### config.mk
export PLATFORM = ihp-sg13g2
export DESIGN_NAME = ccip_host_wr_responder
export DESIGN_NICKNAME = d
export VERILOG_FILES = /design/src/rtl/ccip_host_wr_responder.sv
export SDC_FILE = /design/constraint.sdc
export NUM_CORES = 1
export LEC_CHECK = 0
export ABC_CLOCK_PERIOD_IN_PS = 6100
export BUFFER_PORTS_ARGS = -buffer_cell sg13g2_buf_2
export CORE_AREA = 18 18 373 376
export CTS_BUF_LIST = sg13g2_buf_8
export DETAILED_ROUTE_END_ITERATION = 12
export DIE_AREA = 0 0 391 394
export PLACE_DENSITY_LB_ADDON = 0.08
export SYNTH_ARGS = -nofsm -noshare
export SYNTH_HDL_FRONTEND = slang
export SYNTH_SLANG_ARGS = --single-unit
### constraint.sdc
create_clock -name clk -period 6.1 [get_ports clk]
set_input_delay 0 -clock clk [delete_from_list [all_inputs] [get_ports clk]]
set_output_delay 0 -clock clk [all_outputs]
set_load 0.01 [all_outputs]
### src/rtl/ccip_host_wr_responder.sv
// Host-side CCI-P c1 write responder: answers each write with its mdata after a fixed latency.
// Optional capture RAM for write data enabled by defining CCIP_HOST_WR_CAPTURE_EN.
module ccip_host_wr_responder #(
    parameter int unsigned FIFO_DEPTH     = 16,
    parameter int unsigned ALM_FULL_SLACK = 8,
    parameter int unsigned RSP_LATENCY    = 4,
    parameter int unsigned CAP_ENTRIES    = 8
) (
    input  logic                           clk,
    input  logic                           reset,
    input  logic                           c1_tx_valid,
    input  logic [41:0]                    c1_tx_addr,
    input  logic [15:0]                    c1_tx_mdata,
    input  logic [511:0]                   c1_tx_data,
    output logic                           c1_tx_alm_full,
    output logic                           c1_rx_wr_rsp_valid,
    output logic [15:0]                    c1_rx_wr_rsp_mdata,
    output logic [31:0]                    wr_count,
    output logic                           overflow_err,
    input  logic [$clog2(CAP_ENTRIES)-1:0] cap_rd_idx,
    output logic [511:0]                   cap_rd_data
);

    localparam int unsigned PTR_W  = $clog2(FIFO_DEPTH);
    localparam int unsigned CNT_W  = PTR_W + 1;
    localparam int unsigned CAP_W  = $clog2(CAP_ENTRIES);
    localparam int unsigned ALM_TH = FIFO_DEPTH - ALM_FULL_SLACK;

    typedef struct packed {
        logic [15:0] mdata;
        logic [7:0]  ts;
    } entry_t;

    entry_t            fifo_mem [FIFO_DEPTH];
    entry_t            head;
    logic [7:0]        age;
    logic              deq;
    logic              full;
    logic              acc;

    logic [7:0]        now_q,       now_d;
    logic [PTR_W-1:0]  wr_ptr_q,    wr_ptr_d;
    logic [PTR_W-1:0]  rd_ptr_q,    rd_ptr_d;
    logic [CNT_W-1:0]  count_q,     count_d;
    logic              alm_full_q,  alm_full_d;
    logic              rsp_valid_q, rsp_valid_d;
    logic [15:0]       rsp_mdata_q, rsp_mdata_d;
    logic [31:0]       wr_count_q,  wr_count_d;
    logic              overflow_q,  overflow_d;

    // Release/accept decisions use registered occupancy, so a fresh entry is never released in its enqueue cycle.
    always_comb begin
        head        = fifo_mem[rd_ptr_q];
        age         = now_q - head.ts;
        deq         = (count_q != '0) && (age >= 8'(RSP_LATENCY));
        full        = (count_q == CNT_W'(FIFO_DEPTH));
        acc         = c1_tx_valid && (!full || deq);

        now_d       = now_q + 8'd1;
        wr_ptr_d    = wr_ptr_q;
        rd_ptr_d    = rd_ptr_q;
        rsp_valid_d = deq;
        rsp_mdata_d = '0;
        wr_count_d  = wr_count_q + 32'(deq);
        overflow_d  = overflow_q | (c1_tx_valid && full && !deq);

        if (acc) begin
            wr_ptr_d = wr_ptr_q + PTR_W'(1);
        end
        if (deq) begin
            rd_ptr_d    = rd_ptr_q + PTR_W'(1);
            rsp_mdata_d = head.mdata;
        end
        count_d    = count_q + CNT_W'(acc) - CNT_W'(deq);
        alm_full_d = (count_d >= CNT_W'(ALM_TH));
    end

    always_ff @(posedge clk or posedge reset) begin
        if (reset) begin
            now_q       <= '0;
            wr_ptr_q    <= '0;
            rd_ptr_q    <= '0;
            count_q     <= '0;
            alm_full_q  <= 1'b0;
            rsp_valid_q <= 1'b0;
            rsp_mdata_q <= '0;
            wr_count_q  <= '0;
            overflow_q  <= 1'b0;
        end else begin
            now_q       <= now_d;
            wr_ptr_q    <= wr_ptr_d;
            rd_ptr_q    <= rd_ptr_d;
            count_q     <= count_d;
            alm_full_q  <= alm_full_d;
            rsp_valid_q <= rsp_valid_d;
            rsp_mdata_q <= rsp_mdata_d;
            wr_count_q  <= wr_count_d;
            overflow_q  <= overflow_d;
        end
    end

    // Pending-response storage; stale contents are harmless because occupancy is reset.
    always_ff @(posedge clk) begin
        if (acc) begin
            fifo_mem[wr_ptr_q] <= '{mdata: c1_tx_mdata, ts: now_q};
        end
    end

    assign c1_tx_alm_full     = alm_full_q;
    assign c1_rx_wr_rsp_valid = rsp_valid_q;
    assign c1_rx_wr_rsp_mdata = rsp_mdata_q;
    assign wr_count           = wr_count_q;
    assign overflow_err       = overflow_q;

`ifdef CCIP_HOST_WR_CAPTURE_EN
    logic [511:0] cap_mem [CAP_ENTRIES];
    logic [511:0] cap_rd_data_q, cap_rd_data_d;
    logic         unused_cap;

    assign cap_rd_data_d = cap_mem[cap_rd_idx];

    // Read-before-write: a same-index read in the write cycle sees the old line.
    always_ff @(posedge clk) begin
        if (acc) begin
            cap_mem[c1_tx_addr[CAP_W-1:0]] <= c1_tx_data;
        end
    end

    always_ff @(posedge clk or posedge reset) begin
        if (reset) begin
            cap_rd_data_q <= '0;
        end else begin
            cap_rd_data_q <= cap_rd_data_d;
        end
    end

    assign cap_rd_data = cap_rd_data_q;
    assign unused_cap  = ^c1_tx_addr[41:CAP_W];
`else
    logic unused_cap;

    assign cap_rd_data = '0;
    assign unused_cap  = ^{cap_rd_idx, c1_tx_addr, c1_tx_data};
`endif

endmodule

==> Word level (Yosys, flattened, before mapping) <==
Memory sizes are Yosys's and may differ from the RTL's.
Index checks and enable logic that the tools add are counted.
{ "op_classes": {"bitwise_logic": 1, "n_eq_ne": 1, "n_lt_le_gt_ge": 2, "n_reduce_logical": 8, "muxes": 3, "add_sub_neg": 7} }
{ "op_table": {"columns": ["cell", "count"], "rows": [
  ["32-bit by 1-bit adder with 32-bit output", 1],
  ["16-bit two-way mux", 1],
  ["4-bit by 1-bit adder with 4-bit output (second input constant)", 2],
  ["8-bit by 1-bit adder with 8-bit output (second input constant)", 1],
  ["8-bit by 3-bit >= comparator with 1-bit output (second input constant)", 1],
  ["8-bit subtractor", 1],
  ["5-bit by 1-bit adder with 5-bit output", 1],
  ["5-bit == test (second input constant)", 1],
  ["5-bit by 4-bit >= comparator with 1-bit output (second input constant)", 1],
  ["5-bit nonzero test", 1],
  ["5-bit by 1-bit subtractor with 5-bit output", 1],
  ["1-bit logical AND", 4],
  ["1-bit zero test", 2],
  ["1-bit two-way mux", 2],
  ["1-bit logical OR", 1],
  ["1-bit bitwise OR", 1]
]} }
{ "word_totals": {"mem_bits_rw": 384, "n_memories": 1, "in_bits": 576, "register_bits": 72, "word_cells": 32} }
{ "memory_table": {"columns": ["name", "words", "word_bits", "read_ports", "rd_ports_with_merged_regs", "wr", "line_no", "source"], "rows": [
  ["fifo_mem", 16, 24, 1, 0, 1, "34", "entry_t fifo_mem [FIFO_DEPTH];"]
]} }

==> Longest topological paths before layout <==
Gate-level depths: netlist (run 1).
An unclocked memory read counts as a cell.
{ "depth": {"ltp_word": 9, "depth_mapped": 21, "ltp_nobuf": 12} }

==> Worst setup path before layout (run 1) <==
Ideal clock, no wire load.
{ "synth_timing": {"path_kind": "reg2reg", "startpoint": "register rd_ptr_q[2]", "endpoint": "memory fifo_mem[8][3] (netlist name)", "period_less_slack_ns": 2.463, "path_buffers": 8, "stages_incl_launch_ff": 21, "arrival_ns": 2.340, "setup_time_ns": 0.122, "path_slack_ns": 3.637, "t_required_ns": 5.978, "cell_sequence": "dfrbpq_1 -> buf_8 -> buf_16 -> mux2_1 -> mux4_1 -> a22oi_1 -> and2_1 -> o21ai_1 -> a221oi_1 -> buf_4 -> nand3b_1 -> and4_1 -> a221oi_1 -> buf_2 -> and3_2 -> buf_8 -> buf_16 -> nor4_2 -> buf_8 -> buf_16 -> mux2_1"} }
{ "synth_between": {"elab_chain_cells": 8} }
{ "synth_rtl": {"columns": ["item", "line_no", "source"], "rows": [
  ["from (decl)", "43", "logic [PTR_W-1:0] rd_ptr_q, rd_ptr_d;"],
  ["from (signal assigned)", "92", "rd_ptr_q <= rd_ptr_d;"],
  ["memory read 16 x 24 bit", null, null],
  ["8-bit subtractor", "54", "age = now_q - head.ts;"],
  ["8-bit by 3-bit >= comparator with 1-bit output", "55", "deq = (count_q != '0) && (age >= 8'(RSP_LATENCY));"],
  ["1-bit logical AND", "55", null],
  ["1-bit logical OR", "57", "acc = c1_tx_valid && (!full || deq);"],
  ["1-bit logical AND", "57", null],
  ["1-bit two-way mux", "104", "if (acc) begin"],
  ["1-bit two-way mux (not written as such)", "105", "fifo_mem[wr_ptr_q] <= '{mdata: c1_tx_mdata, ts: now_q};"],
  ["to (decl)", "34", null]
]} }
Every way passes these cells.

==> Final worst setup path (run 1) <==
{ "layout_timing": {"startpoint": "register rd_ptr_q[2]", "endpoint": "memory fifo_mem[13][12] (netlist name)"} }
Same word-level chain as after synthesis.

==> metrics.log, run 1 <==
INFO  metric outcome = finished with violations
INFO  metric failed_checks = fanout limit
INFO  metric post-route-drc-count = 0
INFO  metric die_area = ~150000 um2
INFO  metric port_buffers = 69
INFO  metric yosys_register_bits = about 460
INFO  metric floorplan.tapcells = 0
INFO  metric clockBufferDepth = 3
INFO  metric worstPathMaxFanout = 8
INFO  metric syn-cell-area = 43800 um2
INFO  metric post_drt_wl_per_cell = about 36 um
INFO  metric core_area = about 130000 um2
INFO  metric place.detailed.hpwl = between 60000 and 70000 um
INFO  metric holdPathStages = 3
INFO  metric worst_hold_path_type = in -> reg
INFO  metric route.vias.total = ~13000
INFO  metric grt_max_degree = 17
INFO  metric worstSetupPathType = reg -> reg
INFO  metric num_antenna_cells = 0
INFO  metric max-slew-margin-rel = between 60% and 70%
INFO  metric layout.cells.most_common_list = tielo (512), dfrbpq_1 (456), mux2_1 (410)
INFO  metric post-route-min-period = between 4 and 5 ns
INFO  metric clock_root_cell = buf_8
INFO  metric fin_crit_sh = a little over two thirds
INFO  metric postCtsSetupBuffers = 0
INFO  metric switching_power = 0.00256 W
INFO  metric start_util = about a third
INFO  metric endpoint_kind = register
INFO  metric fin_tns_setup = 0 ns
INFO  metric detailed_place.area = approximately 45000 um2
INFO  metric synthFlopType = dfrbpq_1
INFO  metric whs = just under 0.2 ns
INFO  metric metal4_wirelength = roughly 210 um
INFO  metric clock_sink_count = ~460
INFO  metric drt_first_iter_violations = about 460
INFO  metric power.leakage = around 5100 nW
INFO  metric dr_wl_metal3 = between 40000 and 50000 um
INFO  metric wire_length_of_the_first_global_routing_pass = between 100000 and 150000 um
INFO  metric finalSetupViolations = 0
INFO  metric synthesis.area_per_instance = between 20 and 25 um2
INFO  metric firstDrtPassIters = 4
INFO  metric power.combinational.fraction = between 20 and 30%
INFO  metric floorplan.rows = 94
INFO  metric grt_remaining_overflow = 0
INFO  metric remaining_antenna_violation_count_after_routing = 0
INFO  metric power_report.internal_total = 0.00862 W
INFO  metric clock_buffer_count_from_cts = 74
INFO  metric cts_tree = done
INFO  metric clk_pwr_share = 15.9%
INFO  metric yosysWarnings = 1
INFO  metric insertion_delay = ~0.37 ns
INFO  metric final_cell_area = between 40000 and 50000 um2
INFO  metric drv_slew = 0
INFO  metric power.switching_fraction = 22.9%
INFO  metric vdd_drop_max = approximately 1.8 mV
INFO  metric power.density = about 230 nW/um2
INFO  metric power.sequential.fraction = between 50 and 60%
INFO  metric h-tree-depth = 4
INFO  metric first_global_vias = 14883
INFO  metric antenna_found_initial = 0
INFO  metric area_delta_synth_final = 8.81%
INFO  metric max_cap_violations = 0
INFO  metric fin_worst_skew = between 0.01 and 0.015 ns
INFO  metric yosysSeqAreaShare = roughly 51%
INFO  metric rsz0062_at_grt = no
INFO  metric fanout_violations = 1
INFO  metric detail_route.wirelength.metal2 = 44200 um
INFO  metric die_w = just under 400 um
INFO  metric worst-slew-pin-transition = around 0.82 ns
INFO  metric fillerInstances = between 7000 and 8000
INFO  metric hold_viol = 0
INFO  metric num-nets-final = just over 3000
INFO  metric io_pins = roughly 1100
INFO  metric achievable-frequency = ~230 MHz
INFO  metric ys_types = 39
INFO  metric netlist_instances = between 1500 and 2000
INFO  metric gp_routability_congestion = approximately 0.62
INFO  metric timing.critical_path.required = approximately 6.4 ns
INFO  metric layout_commonest_cell = tielo
INFO  metric reg2reg_depth = 17
INFO  metric routed_via_density = approximately 5.2
INFO  metric final_layout_size_suffix_gt1_share = under 10%
INFO  metric wl = just over 90000 um
INFO  metric worst_setup_hold_path_clk_slew = ~0.040 ns
INFO  metric gr-usage-all-layers = around 7.6%
INFO  metric dieHeight = 394 um
INFO  metric cp-start-kind = register
INFO  metric worst-endpoint-arrival = 4.55 ns
[logic make-up (layout without fill, tap and decap cells)]
family	after synthesis	in the layout	share of synthesized area, %
compound gates	37	37	0.894
buf+inv	699	359	15.6
other cells	2	896	0.0331
flops	456	456	51.0
xor+xnor	52	52	1.72
mux	517	517	26.3
simple gates	201	201	4.52
[metal layers]
metal	track usage, %	share of wire (%)	vias to the layer above
Metal5	0	0	-
Metal4	0	0.23	0
Metal3	14.2	51	48
Metal2	16.6	48	6050
Metal1	-	-	6927
[critical path: stages (launching register included)]
cell and delay (ns):
dfrbpq_1 0.29, buf_1 0.25, buf_1 0.25, mux2_1 0.21, mux4_1 0.23, a22oi_1 0.13, and2_1 0.12, o21ai_1 0.05
a221oi_1 0.34, o21ai_1 0.20, nand2b_1 0.07, a221oi_1 0.22, and3_2 0.22, buf_1 0.20, nor3_2 0.47, buf_1 0.38
buf_1 0.31, mux2_1 0.22
[synthesized netlist by cell type (6+ instances only)]
cell type | number | area share (%)
and2_1 | 15 | 0.31
buf_1 | 598 | 9.9
buf_16 | 34 | 3.5
buf_2 | 12 | 0.25
buf_8 | 26 | 1.4
dfrbpq_1 | 456 | 51
inv_1 | 21 | 0.26
mux2_1 | 410 | 17
mux4_1 | 107 | 9.3
nand2_1 | 26 | 0.43
nand2b_1 | 9 | 0.19
nand3_1 | 17 | 0.35
nand3b_1 | 7 | 0.20
nand4_1 | 8 | 0.20
nor2_1 | 37 | 0.61
nor2b_1 | 21 | 0.43
nor3_1 | 20 | 0.41
nor3_2 | 12 | 0.45
nor4_2 | 6 | 0.30
o21ai_1 | 18 | 0.37
or2_1 | 7 | 0.14
xnor2_1 | 40 | 1.3
xor2_1 | 12 | 0.40
[sequential cells by signal, summed over array words and instances (netlist names)]
name	flops
fifo_mem	384
wr_count	32
c1_rx_wr_rsp_mdata	16
now_q	8
count_q	5
rd_ptr_q	4
wr_ptr_q	4
c1_rx_wr_rsp_valid	1
c1_tx_alm_full	1
overflow_err	1
[cell type report]
type	instances	area [um2]	area share, %
tie	896	6500	13.6
multi-input combinational	807	14600	30.7
timing repair buffer	254	2140	4.48
inverter	24	136	0.285
clock buffer	81	1910	4.01
sequential	456	22300	46.9
[what timing repair did]
item	4_1_cts	5_1_grt
hold endpoints to repair	142	0
gates resized for setup	0	0
hold buffers	18	0
[worst paths after layout]
path                                              start                                to  slack (ns)
worst max register to register  rd_ptr_q[2]$_DFFE_PP0P_        fifo_mem[13][12]$_DFFE_PP_        1.80
max in group asynchronous                         reset  c1_rx_wr_rsp_mdata[15]$_DFF_PP0_        4.55
worst min register to register   wr_count[31]$_DFF_PP0_            wr_count[31]$_DFF_PP0_        0.28
min in group asynchronous                         reset            wr_count[20]$_DFF_PP0_        0.35
worst max-delay path            rd_ptr_q[2]$_DFFE_PP0P_        fifo_mem[13][12]$_DFFE_PP_        1.80
worst min-delay path                     c1_tx_mdata[0]          fifo_mem[8][8]$_DFFE_PP_        0.20
[power by group through the flow]
| stage | logic, W | clock network (W) | registers [W] |
|---|---|---|---|
| detailed placement | 0.00327 | 0 | 0.00621 |
| finish | 0.00324 | 0.00178 | 0.00616 |
| global placement | 0.00327 | 0 | 0.00619 |
| global route | 0.00356 | 0.00194 | 0.00626 |
| CTS | 0.00330 | 0.00182 | 0.00617 |
| floorplan | 0.00284 | 0 | 0.00605 |
[per-stage QoR]
stage               setup WS, ns  cells  power (W)  utilization (%)
global placement            1.66   2419    0.00946             36.1
floorplan                   3.64   2858    0.00890                -
finish                      1.80   2518     0.0112             37.8
CTS                         1.63   2518     0.0113             37.8
global route                1.32   2518     0.0118             37.8
detailed placement          1.65   2419    0.00948             36.1
No activity file was read; power rests on OpenSTA's default activity.
==> run 2: changes to the inputs <==
--- a/config.mk
+++ b/config.mk
@@ -5,12 +5,13 @@
 export SDC_FILE = /design/constraint.sdc
 export NUM_CORES = 1
 export LEC_CHECK = 0
-export ABC_CLOCK_PERIOD_IN_PS = 6100
+export ABC_AREA = 1
+export ABC_CLOCK_PERIOD_IN_PS = 4000
 export BUFFER_PORTS_ARGS = -buffer_cell sg13g2_buf_2
-export CORE_AREA = 18 18 373 376
+export CORE_AREA = 18 18 376 379
 export CTS_BUF_LIST = sg13g2_buf_8
 export DETAILED_ROUTE_END_ITERATION = 12
-export DIE_AREA = 0 0 391 394
+export DIE_AREA = 0 0 394 397
 export PLACE_DENSITY_LB_ADDON = 0.08
 export SYNTH_ARGS = -nofsm -noshare
 export SYNTH_HDL_FRONTEND = slang
==> constraint.sdc (replaced) <==
create_clock -name clk -period 4 [get_ports clk]
set_input_delay 0 -clock clk [delete_from_list [all_inputs] [get_ports clk]]
set_output_delay 0 -clock clk [all_outputs]
set_load 0.01 [all_outputs]
==> run 2 against run 1 <==
  * Cell area is 1.6% higher
  * Highest routed layer unchanged
  * The flow still finishes with violations (fanout limit)
  * Die area is 1.5% higher
  * First-iteration DRC count up 34%
==> metrics.log, run 2 <==
INFO  metric outcome = finished with violations
INFO  metric failed_checks = fanout limit
INFO  metric critical_path_buf_inv_count = 5
INFO  metric yosysSeqAreaShare = between 50 and 60%
INFO  metric max_ffs_per_register = ~380
INFO  metric multi_input_area = roughly 14000 um2
INFO  metric timing.critical_path.required = 4.24 ns
INFO  metric layout.area.seq = around 22000 um2
INFO  metric core_area = approximately 130000 um2
INFO  metric clock_root_cell = buf_8
INFO  metric grt_max_degree = 17
INFO  metric clock_sink_count = 456
INFO  metric clock_buffer_count_from_cts = 74
INFO  metric synth_largest_type_area_fraction = 53.4%
INFO  metric h-tree-depth = 4
INFO  metric reg2reg_depth = 34
INFO  metric crit_path_max_incr_delay = roughly 0.20 ns
INFO  metric metal4_wirelength = 1160 um
INFO  metric layout_commonest_cell = tielo
INFO  metric fillerInstances = 8367
INFO  metric port_buffers = 69
INFO  metric max-slew-margin-rel = between 80% and 90%
INFO  metric insertion_delay = around 0.37 ns
INFO  metric cts_tree = done
INFO  metric achievable-frequency = about 280 MHz
INFO  metric io_pins = about 1100
INFO  metric post-route-util = 37.7%
INFO  metric worst_hold_path_type = in -> reg
INFO  metric area_delta_synth_final = 15.7%
INFO  metric worstPathMaxFanout = 7
INFO  metric yosysWarnings = 1
INFO  metric max_flop_register = fifo_mem
INFO  metric worst-endpoint-arrival = about 3.8 ns
INFO  metric routed_via_density = 5.07
INFO  metric final_layout_size_suffix_gt1_share = under 10%
INFO  metric worstReg2RegStart = rd_ptr_q[1]$_DFFE_PP0P_
INFO  metric setup.worst_path.start = rd_ptr_q[1]$_DFFE_PP0P_
INFO  metric power.leakage = ~5000 nW
INFO  metric start_util = between 30 and 40%
INFO  metric netlist_top_cells_count = buf_1 (680), nand2_1 (472), dfrbpq_1 (456)
INFO  metric wire_length_of_the_first_global_routing_pass = between 100000 and 150000 um
INFO  metric worst_setup_hold_path_clk_slew = about 0.030 ns
INFO  metric fin_crit_sh = 88.5%
INFO  metric finalSetupViolations = 0
INFO  metric wl = 101000 um
INFO  metric num_antenna_cells = 0
INFO  metric die_w = roughly 390 um
INFO  metric post-route-drc-count = 0
INFO  metric yosys.cell_count.top_type = buf_1
INFO  metric whs = 0.179 ns
INFO  metric detail_route.wirelength.metal2 = ~52000 um
INFO  metric synthesis.area_per_instance = around 15 um2
INFO  metric fanout_violations = 1
INFO  metric vdd_drop_max = between 7 and 8 mV
INFO  metric first_global_vias = 18475
INFO  metric fin_worst_skew = 0.0107 ns
INFO  metric post_drt_wl_per_cell = ~29 um
INFO  metric hold_path_startpoint = c1_tx_mdata[13]
INFO  metric dr_wl_metal3 = 47800 um
INFO  metric cp_top_family = simple AND/OR/NAND/NOR gates
INFO  metric firstDrtPassIters = 6
INFO  metric gp_routability_congestion = ~0.56
INFO  metric hold_viol = 0
INFO  metric netlist_instances = 2809
INFO  metric grt_remaining_overflow = 0
INFO  metric dieHeight = roughly 400 um
INFO  metric max_cap_violations = 0
INFO  metric reg2reg_slack = 0.46 ns
INFO  metric antenna_found_initial = 0
INFO  metric num-nets-final = approximately 4000
INFO  metric power.density = roughly 340 nW/um2
INFO  metric worstSetupPathType = reg -> reg
INFO  metric critical_path_cell_count = 34
INFO  metric endpoint_kind = register
INFO  metric ys_types = 36
INFO  metric clockBufferDepth = 3
INFO  metric synthTopCellsByArea = dfrbpq_1 (53%), buf_1 (12%), o21ai_1 (8.7%)
INFO  metric die_area = about 160000 um2
INFO  metric critical_path.reg2reg.endpoint = wr_count[23]$_DFF_PP0_
INFO  metric layout.cells.most_common_list = tielo (512), nand2_1 (472), dfrbpq_1 (454)
INFO  metric post-route-min-period = between 3 and 4 ns
INFO  metric route.vias.total = approximately 18000
INFO  metric timing.critical_path.mode_cell = nand2_2
INFO  metric floorplan.tapcells = 0
INFO  metric yosys_register_bits = around 460
INFO  metric gr-usage-all-layers = 8.20%
INFO  metric drt_first_iter_violations = 620
INFO  metric worst_setup_path_endpoint = wr_count[23]$_DFF_PP0_
INFO  metric floorplan.rows = 95
INFO  metric drv_slew = 0
INFO  metric synth_top_area_cell = dfrbpq_1
INFO  metric worst-slew-pin-transition = between 0.4 and 0.5 ns
INFO  metric cp-start-kind = register
INFO  metric cpMaxStageDelayCell = dfrbpq_1
INFO  metric synthFlopType = dfrbpq_1
INFO  metric place.detailed.hpwl = between 70000 and 80000 um
INFO  metric syn-cell-area = about 42000 um2
INFO  metric remaining_antenna_violation_count_after_routing = 0
[run 2: repair_timing]
item	in CTS	in global routing
hold buffers	17	1
setup buffers	0	10
gates resized for setup	0	24
hold endpoints to repair	98	1
setup endpoints to repair	0	259
[run 2: area by class of cell]
class                      instances  share of cell area, %
tie                              896                   13.4
multi-input combinational       1552                   28.0
sequential                       456                   46.1
inverter                          91                   1.08
timing repair buffer             395                   7.39
clock buffer                      81                   3.94
[run 2: worst min path at each step]
stage	to	slack (ns)	cells after the start
4_1_cts	wr_count[10]$_DFF_PP0_	0.008	2
3_5_place_dp	fifo_mem[13][21]$_DFFE_PP_	0.18	3
2_1_floorplan	fifo_mem[13][10]$_DFFE_PP_	0.1	2
5_1_grt	fifo_mem[13][13]$_DFFE_PP_	0.13	4
3_3_place_gp	fifo_mem[13][21]$_DFFE_PP_	0.17	3
6_report	fifo_mem[13][21]$_DFFE_PP_	0.18	4
[run 2: kinds of logic (layout without fill, tap and decap cells)]
group	after synthesis	count (layout)	share of synthesized area [%]
compound gates	591	591	13.1
buf+inv	799	567	14.1
flops	456	456	53.4
other cells	2	896	0.0347
mux	3	3	0.130
xor+xnor	41	41	1.42
simple gates	917	917	17.8
[run 2: through the flow]
| stage | TNS (ns) | setup WS [ns] | cells | power (W) | cell area [um2] |
|---|---|---|---|---|---|
| 2_1_floorplan | 0 | 0.968 | 3703 | 0.0125 | 48300 |
| 3_3_place_gp | 0 | 0.140 | 3362 | 0.0140 | 46100 |
| 3_5_place_dp | 0 | 0.138 | 3362 | 0.0140 | 46100 |
| 4_1_cts | 0 | 0.125 | 3460 | 0.0168 | 48300 |
| 5_1_grt | -0.00129 | -0.00129 | 3471 | 0.0178 | 48400 |
| 6_report | 0 | 0.461 | 3471 | 0.0167 | 48400 |
[run 2: tightest hold or removal path, stage by stage]
cell and delay [ns]:
dlygate4sd3_1 0.36, buf_2 0.08, nand2_1 0.04, o21ai_1 0.04
[run 2: report_power, final]
| part | internal, W | total, W | switching, W |
|---|---|---|---|
| Combinational | 0.00175 | 0.00469 | 0.00294 |
| Clock | 0.00149 | 0.00271 | 0.00121 |
| Sequential | 0.00872 | 0.00931 | 0.000584 |
| Total | 0.0120 | 0.0167 | 0.00474 |
[run 2: metal layers]
metal	part of all wire [%]	GRT usage, %
Metal5	0	0
Metal4	1.1	0.0398
Metal3	47	14.5
Metal2	52	18.6
